**src/rtl/uart_receiver.sv**
```systemverilog
// UART receive path: 2-flop synchroniser, mid-bit sampling on an oversampled tick,
// with configurable data length, parity and stop bits, and per-frame error flags.
module uart_receiver #(
  parameter int OVERSAMPLE = 16
) (
  input  logic       rx_tick,
  input  logic       reset,
  input  logic       rx,
  input  logic [3:0] frame_length,
  input  logic       parity_en,
  input  logic       parity_type,
  input  logic       stop2,
  output logic [7:0] rx_dout,
  output logic       rx_done,
  output logic       parity_error,
  output logic       frame_error
);

  localparam int TW = $clog2(OVERSAMPLE);
  localparam logic [TW-1:0] TICK_MID  = TW'(OVERSAMPLE / 2 - 1);
  localparam logic [TW-1:0] TICK_LAST = TW'(OVERSAMPLE - 1);

  typedef enum logic [2:0] {IDLE, START, DATA, PARITY, STOP} state_t;

  state_t          state_reg;
  logic            rx_meta_reg;
  logic            rx_s_reg;
  logic            rx_prev_reg;
  logic [TW-1:0]   tick_reg;
  logic [2:0]      bit_reg;
  logic [2:0]      last_bit_reg;
  logic            par_en_reg;
  logic            par_type_reg;
  logic            stop2_reg;
  logic            stop_cnt_reg;
  logic [7:0]      shift_reg;
  logic            par_acc_reg;
  logic            perr_reg;
  logic            ferr_reg;

  logic [2:0] len_m1;
  logic       bit_tick;

  // Out-of-range lengths fall back to a full byte.
  assign len_m1   = (frame_length == 4'd0 || frame_length > 4'd8) ? 3'd7 : 3'(frame_length - 4'd1);
  assign bit_tick = (tick_reg == TICK_LAST);

  always_ff @(posedge rx_tick or posedge reset) begin
    if (reset) begin
      state_reg    <= IDLE;
      rx_meta_reg  <= 1'b1;
      rx_s_reg     <= 1'b1;
      rx_prev_reg  <= 1'b1;
      tick_reg     <= '0;
      bit_reg      <= '0;
      last_bit_reg <= '0;
      par_en_reg   <= 1'b0;
      par_type_reg <= 1'b0;
      stop2_reg    <= 1'b0;
      stop_cnt_reg <= 1'b0;
      shift_reg    <= '0;
      par_acc_reg  <= 1'b0;
      perr_reg     <= 1'b0;
      ferr_reg     <= 1'b0;
      rx_dout      <= '0;
      rx_done      <= 1'b0;
      parity_error <= 1'b0;
      frame_error  <= 1'b0;
    end else begin
      rx_meta_reg <= rx;
      rx_s_reg    <= rx_meta_reg;
      rx_prev_reg <= rx_s_reg;
      rx_done     <= 1'b0;

      case (state_reg)
        IDLE: begin
          // Edge-triggered arming, so a held-low line cannot re-trigger.
          if (rx_prev_reg && !rx_s_reg) begin
            state_reg <= START;
            tick_reg  <= '0;
          end
        end

        START: begin
          if (tick_reg == TICK_MID) begin
            tick_reg <= '0;
            if (rx_s_reg) begin
              state_reg <= IDLE;
            end else begin
              last_bit_reg <= len_m1;
              par_en_reg   <= parity_en;
              par_type_reg <= parity_type;
              stop2_reg    <= stop2;
              bit_reg      <= '0;
              shift_reg    <= '0;
              par_acc_reg  <= 1'b0;
              perr_reg     <= 1'b0;
              ferr_reg     <= 1'b0;
              state_reg    <= DATA;
            end
          end else begin
            tick_reg <= tick_reg + 1'b1;
          end
        end

        DATA: begin
          if (bit_tick) begin
            tick_reg           <= '0;
            shift_reg[bit_reg] <= rx_s_reg;
            par_acc_reg        <= par_acc_reg ^ rx_s_reg;
            if (bit_reg == last_bit_reg) begin
              stop_cnt_reg <= 1'b0;
              state_reg    <= par_en_reg ? PARITY : STOP;
            end else begin
              bit_reg <= bit_reg + 3'd1;
            end
          end else begin
            tick_reg <= tick_reg + 1'b1;
          end
        end

        PARITY: begin
          if (bit_tick) begin
            tick_reg  <= '0;
            perr_reg  <= par_acc_reg ^ rx_s_reg ^ par_type_reg;
            state_reg <= STOP;
          end else begin
            tick_reg <= tick_reg + 1'b1;
          end
        end

        STOP: begin
          if (bit_tick) begin
            tick_reg <= '0;
            if (!rx_s_reg) ferr_reg <= 1'b1;
            // Report at the last stop midpoint and re-arm half a bit early.
            if (stop_cnt_reg == stop2_reg) begin
              rx_dout      <= shift_reg;
              parity_error <= perr_reg;
              frame_error  <= ferr_reg | ~rx_s_reg;
              rx_done      <= 1'b1;
              state_reg    <= IDLE;
            end else begin
              stop_cnt_reg <= 1'b1;
            end
          end else begin
            tick_reg <= tick_reg + 1'b1;
          end
        end

        default: state_reg <= IDLE;
      endcase
    end
  end

endmodule

```
**config.mk**
```make
export PLATFORM = ihp-sg13g2
export DESIGN_NAME = uart_receiver
export DESIGN_NICKNAME = d
export VERILOG_FILES = /design/src/rtl/uart_receiver.sv
export SDC_FILE = /design/constraint.sdc
export NUM_CORES = 1
export LEC_CHECK = 0
export BUFFER_PORTS_ARGS = -buffer_cell sg13g2_buf_1
export CAP_MARGIN = 20
export CORE_MARGIN = 17
export CORE_UTILIZATION = 52
export CTS_CLUSTER_SIZE = 5
export DETAILED_ROUTE_END_ITERATION = 10
export PLACE_DENSITY = 0.84
export SYNTH_ARGS = -nofsm -noshare
export SYNTH_HDL_FRONTEND = slang
export SYNTH_SLANG_ARGS = --single-unit
export TNS_END_PERCENT = 100
```
**constraint.sdc**
```tcl
create_clock -name rx_tick -period 1.2 [get_ports rx_tick]
set_input_delay 0.24 -clock rx_tick [delete_from_list [all_inputs] [get_ports rx_tick]]
set_output_delay 0.24 -clock rx_tick [all_outputs]
set_load 0.01 [all_outputs]
```
==> results.yml, run 1 <==
pwr:
  p_sw_uw: 911
  leakagePower_uw: 0.175
  powerDensity_nw_per_um2: 896
  clkPwrFrac: 0.158
  intPower_uw: 2970
  swShare: 0.234
  combPwrFrac: 0.209
  total_power_uw: 3890
  power_frac_seq: 0.633
  ir_drop_uv: 7670
global_route:
  grt_pass1_wl_mm: 9.84
  grt_usage: 0.0631
  use_metal4: 0.00100
  gr-total-overflow: 0
  top_usage_layer: "Metal2"
  metal2_usage: 0.161
  grt_max_degree: 9
  first_global_vias: 1630
  grt_antenna_before_repair: 0
  grt_util_metal3: 0.0977
worst_setup_path:
  worstSetupStartpointType: "flip-flop"
  slowest_stage: "dfrbpq_2"
  cp_slowest_stage_delay_ns: 0.22
  critPathArrivalTime_ns: 1.23
  cp_top_family: "simple AND/OR/NAND/NOR gates"
  path_max_fanout: 6
  path_buf_inv: 1
  path_cells: "nand4_1, nor4_2, buf_2, a21oi_1, o21ai_1, nand2_1"
  cp_data_required_time_ns: 1.32
  path_class: "reg2reg"
  worstSetupEndpointType: "flip-flop"
sta:
  hold_ws_ns: 0.116
  drv_fanout: 0
  period_needed_ns: 1.11
  fmax_mhz: 902
  clock-skew-final_ns: 0.00636
  relSlewSlack: 0.930
  worst_pin_slew_ns: 0.175
  slew_viol_final: 0
  grt_setup_unrepaired: "yes"
  period_share: 0.924
  hold_viol: 0
  setup_violations: 0
layout:
  nets: 275
  final_cell_mix: "buf_1 (44), dfrbpq_1 (37), o21ai_1 (26)"
  fill_cells: 319
  multi_input_area_sq_um: 1550
  drive_gt1_frac: 0.111
  regArea_sq_um: 2070
  area_delta_synth_final_pct: 15.8
  mostFrequentLayoutCell: "buf_1"
  antenna_cells: 0
floorplan:
  initial_utilization: 0.558
  rows: 21
  io_pins: 21
  die_area_sq_um: 14100
  core_area_sq_um: 6710
  fp.dieW_microns: 119
  dieHeight_microns: 119
  taps: 0
clock_network:
  ctsLongestPathBuffers: 2
  clkTransAtPathRegs_ns: 0.05
  insertion_delay_ns: 0.23
  cts_sinks: 42
  cts_root_buf: "buf_4"
  h-tree-depth: 3
  cts_tree: "built"
  cts_buffers: 9
synth:
  synth_seq_cells: 42
  yosys_warnings: 1
  seq_area_frac_synth: 0.549
  synthDistinctLibCells: 25
  synth_area_sq_um: 3740
  syn-num-nets: 219
  avgSynthCellArea_sq_um: 17.9
  syn_inst: 209
run:
  maxCapViolCount: 0
detailed_routing:
  dr_total_vias: 1590
  routedWlPerCell_microns: 21.5
  drt_wl_total_mm: 5.80
  ant_nets: 0
  dr.first_iter.drc_count: 146
  drc_errors: 0
  first_pass_iters: 4
  via_per_inst: 5.89
place:
  gp_congestion: 0.498
  hpwl_mm: 4.57
  io_buffer_count: 20
hold_path:
  hold_class: "in2reg"
run_status:
  status: "finished clean"
==> worst reg2reg max path: stages, from the launching register on <==
cell and delay [ns]:
dfrbpq_2 0.22, nand4_1 0.17, nor4_2 0.17, buf_2 0.16, a21oi_1 0.11, o21ai_1 0.11
nand2_1 0.06
==> power groups by stage <==
stage / sequential [uW] / combinational, uW / clock, uW
after detailed placement: 2480 / 795 / 0
after global routing: 2490 / 912 / 685
after floorplan: 2410 / 636 / 0
after CTS: 2450 / 799 / 626
after global placement: 2460 / 764 / 0
final: 2460 / 812 / 614
==> metal layers <==
metal	routed length, microns	share of wire	vias to the layer above
Metal1	-	-	868
Metal2	3050	0.53	686
Metal3	2570	0.44	36
Metal4	181	0.031	0
Metal5	0	0	-
==> what timing repair did <==
action	in CTS	in global routing
hold buffers	0	0
endpoints found under the setup margin	0	20
resized for setup	0	4
setup buffers	0	2
==> final cells by class <==
cell class / count / area share
multi-input cells: 145 / 0.358
flip-flops and latches: 42 / 0.476
clock inverters: 6 / 0.00753
clock buffers: 10 / 0.0318
repair buffers: 55 / 0.111
inverters: 12 / 0.0151
==> Yosys cell counts <==
| cell | number | area (sq um) |
|---|---|---|
| nor2b_2 | 1 | 12.7 |
| buf_1 | 9 | 65.3 |
| inv_1 | 12 | 65.3 |
| nand2b_1 | 2 | 18.1 |
| nand4_1 | 2 | 21.8 |
| xor2_1 | 2 | 29.0 |
| nor2b_1 | 6 | 54.4 |
| nand3_1 | 11 | 99.8 |
| a221oi_1 | 4 | 58.1 |
| nand2_1 | 22 | 160 |
| nor4_2 | 1 | 21.8 |
| or4_1 | 1 | 14.5 |
| o21ai_1 | 26 | 236 |
| mux2_1 | 18 | 327 |
| nor4_1 | 1 | 10.9 |
| xnor2_1 | 7 | 102 |
| nor2_1 | 11 | 79.8 |
| buf_4 | 1 | 14.5 |
| nand3b_1 | 3 | 38.1 |
| dfrbpq_1 | 42 | 2060 |
| nor3_1 | 3 | 27.2 |
| a21oi_1 | 8 | 72.6 |
| a21o_1 | 3 | 38.1 |
| a22oi_1 | 2 | 21.7 |
| and2_1 | 11 | 99.8 |
==> through the flow <==
stage	cells	TNS, ns	worst slack [ns]	instance area (sq um)	utilization
after floorplan	209	-0.0454	-0.0170	3750	-
final	270	0	0.0918	4340	0.647
after CTS	268	0	0.0453	4300	0.641
after global routing	270	-0.0258	-0.0258	4340	0.647
after detailed placement	252	0	0.0484	4130	0.616
after global placement	252	0	0.0807	4130	0.616
==> worst paths after layout <==
check                                        start                      to  slack (ns)  cells past startpoint
max                        tick_reg[0]$_DFFE_PP0P_  bit_reg[1]$_DFFE_PP0P_        0.09                      6
min in group asynchronous                    reset  bit_reg[1]$_DFFE_PP0P_        0.32                      2
min                                             rx   rx_meta_reg$_DFF_PP1_        0.12                      2
min reg2reg                  rx_meta_reg$_DFF_PP1_      rx_s_reg$_DFF_PP1_        0.20                      0
max reg2reg                tick_reg[0]$_DFFE_PP0P_  bit_reg[1]$_DFFE_PP0P_        0.09                      6
max in group asynchronous                    reset  rx_dout[0]$_DFFE_PP0P_        0.55                      4
==> kinds of logic after synthesis <==
group           Yosys count  share of synthesized area
compound gates           43                      0.114
xor+xnor                  9                     0.0349
buf+inv                  22                     0.0388
flops                    42                      0.549
mux                      18                     0.0872
simple gates             75                      0.176
Note: power is estimated with default switching activity, not from simulation.
==> run 2: changes to the inputs <==
CORE_UTILIZATION = 38   (was 52)
PLACE_DENSITY = 0.66   (was 0.84)
==> run 2 against run 1 <==
  * Critical endpoint unchanged
  * Routed wire length down 1.2%
  * Critical path depth stayed put
  * Hold slack worse by 0.011 ns
  * Clock power grew 1%
  * Global-route usage decreased by 1.4 points
  * Cell area fell by 0.33%
  * Fmax fell by 3.3%
  * Combinational power fell by 2%
  * Sequential power about the same
  * Critical path type unchanged
  * Clock skew about the same
==> results.yml, run 2 (synthesis gave the netlist of run 1 again) <==
detailed_routing:
  drc_errors: 0
  routedWlPerCell_microns: 21.3
  first_pass_iters: 4
  dr_total_vias: 1617
  via_per_inst: 6.01
  dr.first_iter.drc_count: 59
  drt_wl_total_mm: 5.73
  ant_nets: 0
floorplan:
  rows: 25
  dieHeight_microns: 133
  taps: 0
  core_area_sq_um: 9340
  io_pins: 21
  fp.dieW_microns: 133
  initial_utilization: 0.401
  die_area_sq_um: 17800
sta:
  fmax_mhz: 873
  worst_pin_slew_ns: 0.230
  drv_fanout: 0
  setup_violations: 0
  clock-skew-final_ns: 0.00611
  slew_viol_final: 0
  hold_viol: 0
  period_needed_ns: 1.15
  grt_setup_unrepaired: "yes"
  period_share: 0.955
  relSlewSlack: 0.908
layout:
  fill_cells: 584
  area_delta_synth_final_pct: 15.5
  antenna_cells: 0
  mostFrequentLayoutCell: "buf_1"
  final_cell_mix: "buf_1 (45), dfrbpq_1 (37), o21ai_1 (26)"
  stdcell_count: 269
  nets: 274
  drive_gt1_frac: 0.0967
clock_network:
  cts_sinks: 42
  ctsLongestPathBuffers: 2
  cts_root_buf: "buf_4"
  h-tree-depth: 3
  cts_tree: "built"
  clkTransAtPathRegs_ns: 0.05
  insertion_delay_ns: 0.24
  cts_buffers: 9
pwr:
  total_power_uw: 3870
  ir_drop_uv: 5360
  powerDensity_nw_per_um2: 894
  leakagePower_uw: 0.329
worst_setup_path:
  cp_slowest_stage_delay_ns: 0.22
  cp_data_required_time_ns: 1.32
  worstSetupStartpointType: "flip-flop"
  worstSetupEndpointType: "flip-flop"
  cp_top_family: "simple AND/OR/NAND/NOR gates"
  path_cells: "nand4_1, nor4_2, buf_2, a21oi_1, o21ai_1, nand2_1"
  path_class: "reg2reg"
  r2r_slack_ns: 0.05
  path_buf_inv: 1
  path_max_fanout: 6
  slowest_stage: "dfrbpq_2"
  critPathArrivalTime_ns: 1.27
global_route:
  first_global_vias: 1683
  grt_pass1_wl_mm: 9.64
  gr-total-overflow: 0
  grt_usage: 0.0486
  grt_antenna_before_repair: 0
  grt_max_degree: 9
hold_path:
  hold_class: "in2reg"
place:
  hpwl_mm: 4.36
  numPlacedInstances: 250
  io_buffer_count: 20
  gp_congestion: 0.475
run_status:
  status: "finished clean"
run:
  maxCapViolCount: 0
-- run 2: changes by cell type in the layout (fill, tap and decap cells not counted) --
cell | before | now
nor3_1 | 2 | 3
nand2b_2 | 1 | 0
buf_4 | 12 | 11
buf_8 | 3 | 4
buf_2 | 6 | 4
nand2b_1 | 1 | 2
nor3_2 | 1 | 0
buf_1 | 44 | 45
-- run 2: per-layer routing --
layer | share of wire | track usage | vias up | wire [microns]
Metal5 | 0 | 0 | - | 0
Metal1 | - | - | 867 | -
Metal3 | 0.48 | 0.0824 | 20 | 2760
Metal2 | 0.50 | 0.116 | 730 | 2880
Metal4 | 0.016 | 0 | 0 | 90
-- run 2: metrics by stage --
step / setup TNS, ns / hold slack (ns) / worst slack (ns) / area [sq um] / util
after global routing: -0.251 / 0.0943 / -0.0510 / 4320 / 0.463
after floorplan: -0.0454 / 0.184 / -0.0170 / 3750 / -
after global placement: 0 / 0.186 / 0.0637 / 4120 / 0.441
final: 0 / 0.105 / 0.0541 / 4320 / 0.463
after CTS: 0 / 0.0986 / 0.0289 / 4290 / 0.460
after detailed placement: 0 / 0.188 / 0.0121 / 4120 / 0.441
-- run 2: path summary, 6_finish.rpt --
| path | start | end | cells past startpoint |
|---|---|---|---|
| worst min-delay path | rx | rx_meta_reg$_DFF_PP1_ | 2 |
| worst max-delay path | tick_reg[3]$_DFFE_PP0P_ | bit_reg[1]$_DFFE_PP0P_ | 6 |
| worst min register to register | rx_meta_reg$_DFF_PP1_ | rx_s_reg$_DFF_PP1_ | 0 |
| max in group asynchronous | reset | rx_prev_reg$_DFF_PP1_ | 3 |
| worst max register to register | tick_reg[3]$_DFFE_PP0P_ | bit_reg[1]$_DFFE_PP0P_ | 6 |
| min in group asynchronous | reset | stop2_reg$_DFFE_PP0P_ | 2 |
-- run 2: worst reg2reg max path, stage by stage, from the launching register on --
cell,delay [ns]
dfrbpq_2,0.22
nand4_1,0.20
nor4_2,0.17
buf_2,0.16
a21oi_1,0.11
o21ai_1,0.11
nand2_1,0.07
-- run 2: cell type report --
class | count | area [sq um] | area share
Clock buffer | 10 | 138 | 0.0319
Clock inverter | 6 | 32.7 | 0.00755
Inverter | 12 | 65.3 | 0.0151
Multi-Input combinational cell | 145 | 1540 | 0.357
Sequential cell | 42 | 2070 | 0.478
Timing Repair Buffer | 54 | 479 | 0.111
-- run 2: where the power goes --
part	total [uW]	internal, uW	switching, uW
clock	623	299	323
combinational	795	389	406
sequential	2450	2290	159
-- run 2: repair_timing --
action                     4_1_cts  5_1_grt
resized for setup                1        2
setup buffers                    0        3
hold endpoints to repair         0        0
hold buffers                     0        0
gates cloned                     0        0
setup endpoints to repair        1       21
pin swaps                        0        4
==> run 3: changes to the inputs <==
PLACE_DENSITY = 0.63   (was 0.66)
clock period = 1.4 ns   (was 1.2 ns; I/O delays follow)
==> run 3 against run 2 <==
  * Final cell count fell by 3.0%
  * Die area did not move
  * Fmax fell by 5.3%
  * Via count fell by 5.6%
  * Register-to-register slack improved by 0.14 ns
  * Clock skew rose by 0.0028 ns
  * Routed wire length fell by 1.7%
  * Sequential power fell by 15%
  * Combinational power fell by 16%
  * Cell area fell by 3.0%
  * Global-route usage rose by 0.074 points
  * Clock power fell by 16%
  * Largest power group unchanged
==> results.yml, run 3 (synthesis gave the netlist of run 1 again) <==
detailed_routing:
  dr_wl_metal4_microns: 83
  drc_errors: 0
  first_pass_iters: 4
  via_per_inst: 5.85
  drt_wl_total_mm: 5.63
  routedWlPerCell_microns: 21.6
  ant_nets: 0
  drt-metal2-wl_mm: 2.84
  metal3_length_mm: 2.71
  dr.first_iter.drc_count: 109
  dr_total_vias: 1527
run:
  maxCapViolCount: 0
clock_network:
  cts_sinks: 42
  h-tree-depth: 3
  cts_setup_buffers: 0
  clkTransAtPathRegs_ns: 0.04
  cts_root_buf: "buf_4"
  insertion_delay_ns: 0.24
  holdBufCountCts: 0
  post_cts_resize_count: 0
  cts_buffers: 9
  cts_tree: "built"
  ctsLongestPathBuffers: 2
floorplan:
  taps: 0
  rows: 25
  fp.dieW_microns: 133
  core_area_sq_um: 9340
  initial_utilization: 0.401
  dieHeight_microns: 133
  io_pins: 21
  die_area_sq_um: 17800
layout:
  final_cell_mix: "dfrbpq_1 (42), buf_1 (42), o21ai_1 (26)"
  antenna_cells: 0
  postLayoutCellArea_sq_um: 4190
  nets: 267
  drive_gt1_frac: 0.0613
  area_delta_synth_final_pct: 12.0
  fin_util: 0.449
worst_setup_path:
  path_class: "reg2reg"
  path_cells: "nand3_1, nor4_1, buf_1, buf_2, mux2_1"
  critPathArrivalTime_ns: 1.33
  slowest_stage: "dfrbpq_1"
  cp_data_required_time_ns: 1.52
  r2r_slack_ns: 0.19
  path_max_fanout: 8
  worstSetupEndpointType: "flip-flop"
  worstSetupStartpointType: "flip-flop"
  cp_slowest_stage_delay_ns: 0.22
pwr:
  ir_drop_uv: 9910
  leakagePower_uw: 0.340
  powerDensity_nw_per_um2: 780
  total_power_uw: 3270
place:
  io_buffer_count: 20
  hpwl_mm: 4.31
  gp_congestion: 0.498
  placed_cell_area_sq_um: 4030
  pre_cts_ws_ns: 0.199
sta:
  setup_ws_ns: 0.190
  tns_ns: 0
  clock-skew-final_ns: 0.00892
  hold_viol: 0
  period_needed_ns: 1.21
  relSlewSlack: 0.892
  grt_setup_unrepaired: "no"
  fmax_mhz: 826
  worst_pin_slew_ns: 0.270
  slew_viol_final: 0
  drv_fanout: 0
  period_share: 0.864
  setup_violations: 0
global_route:
  grt_usage: 0.0494
  grt_pass1_wl_mm: 9.66
  first_global_vias: 1699
  grt_max_degree: 9
  grt_antenna_before_repair: 0
  gr-total-overflow: 0
hold_path:
  hold_class: "in2reg"
run_status:
  status: "finished clean"
[run 3: cell types whose count changed in the layout (fill, tap and decap cells not counted)]
| cell | previous run | this run |
|---|---|---|
| buf_8 | 4 | 1 |
| dfrbpq_2 | 5 | 0 |
| buf_4 | 11 | 9 |
| buf_1 | 45 | 42 |
| dfrbpq_1 | 37 | 42 |
[run 3: path summary, 6_finish.rpt]
| check | cells after the start | start | end |
|---|---|---|---|
| max | 5 | tick_reg[2]$_DFFE_PP0P_ | par_type_reg$_DFFE_PP0P_ |
| min | 2 | rx | rx_meta_reg$_DFF_PP1_ |
| max reg2reg | 5 | tick_reg[2]$_DFFE_PP0P_ | par_type_reg$_DFFE_PP0P_ |
| min reg2reg | 0 | rx_meta_reg$_DFF_PP1_ | rx_s_reg$_DFF_PP1_ |
| max in group asynchronous | 3 | reset | rx_dout[2]$_DFFE_PP0P_ |
| min in group asynchronous | 2 | reset | perr_reg$_DFFE_PP0P_ |
[run 3: area by class of cell]
cell class              count  area (sq um)
repair buffers             47           365
fillers                   564          5150
clock buffers               9           131
multi-input cells         145          1540
flip-flops and latches     42          2060
inverters                  12          65.3
clock inverters             6          32.7
[run 3: metal layers]
metal / GRT usage / share of wire / vias to the layer above
Metal1: - / - / 850
Metal4: 0 / 0.015 / 0
Metal5: 0 / 0 / -
Metal3: 0.0832 / 0.48 / 14
Metal2: 0.118 / 0.50 / 663
[run 3: critical path: cells and delay by family (launching register included)]
kind,cells,cell delay (ns)
mux,1,0.17
flops,1,0.22
simple gates,2,0.38
buf+inv,2,0.33
[run 3: report_power, final]
group	switching (uW)	internal [uW]
logic	348	320
clock network	275	249
registers	131	1950
total	754	2520
[run 3: metrics by stage]
stage	hold WS [ns]	instances
6_report	0.151	261
4_1_cts	0.144	261
2_1_floorplan	0.184	209
3_3_place_gp	0.188	246
5_1_grt	0.141	261
3_5_place_dp	0.184	246
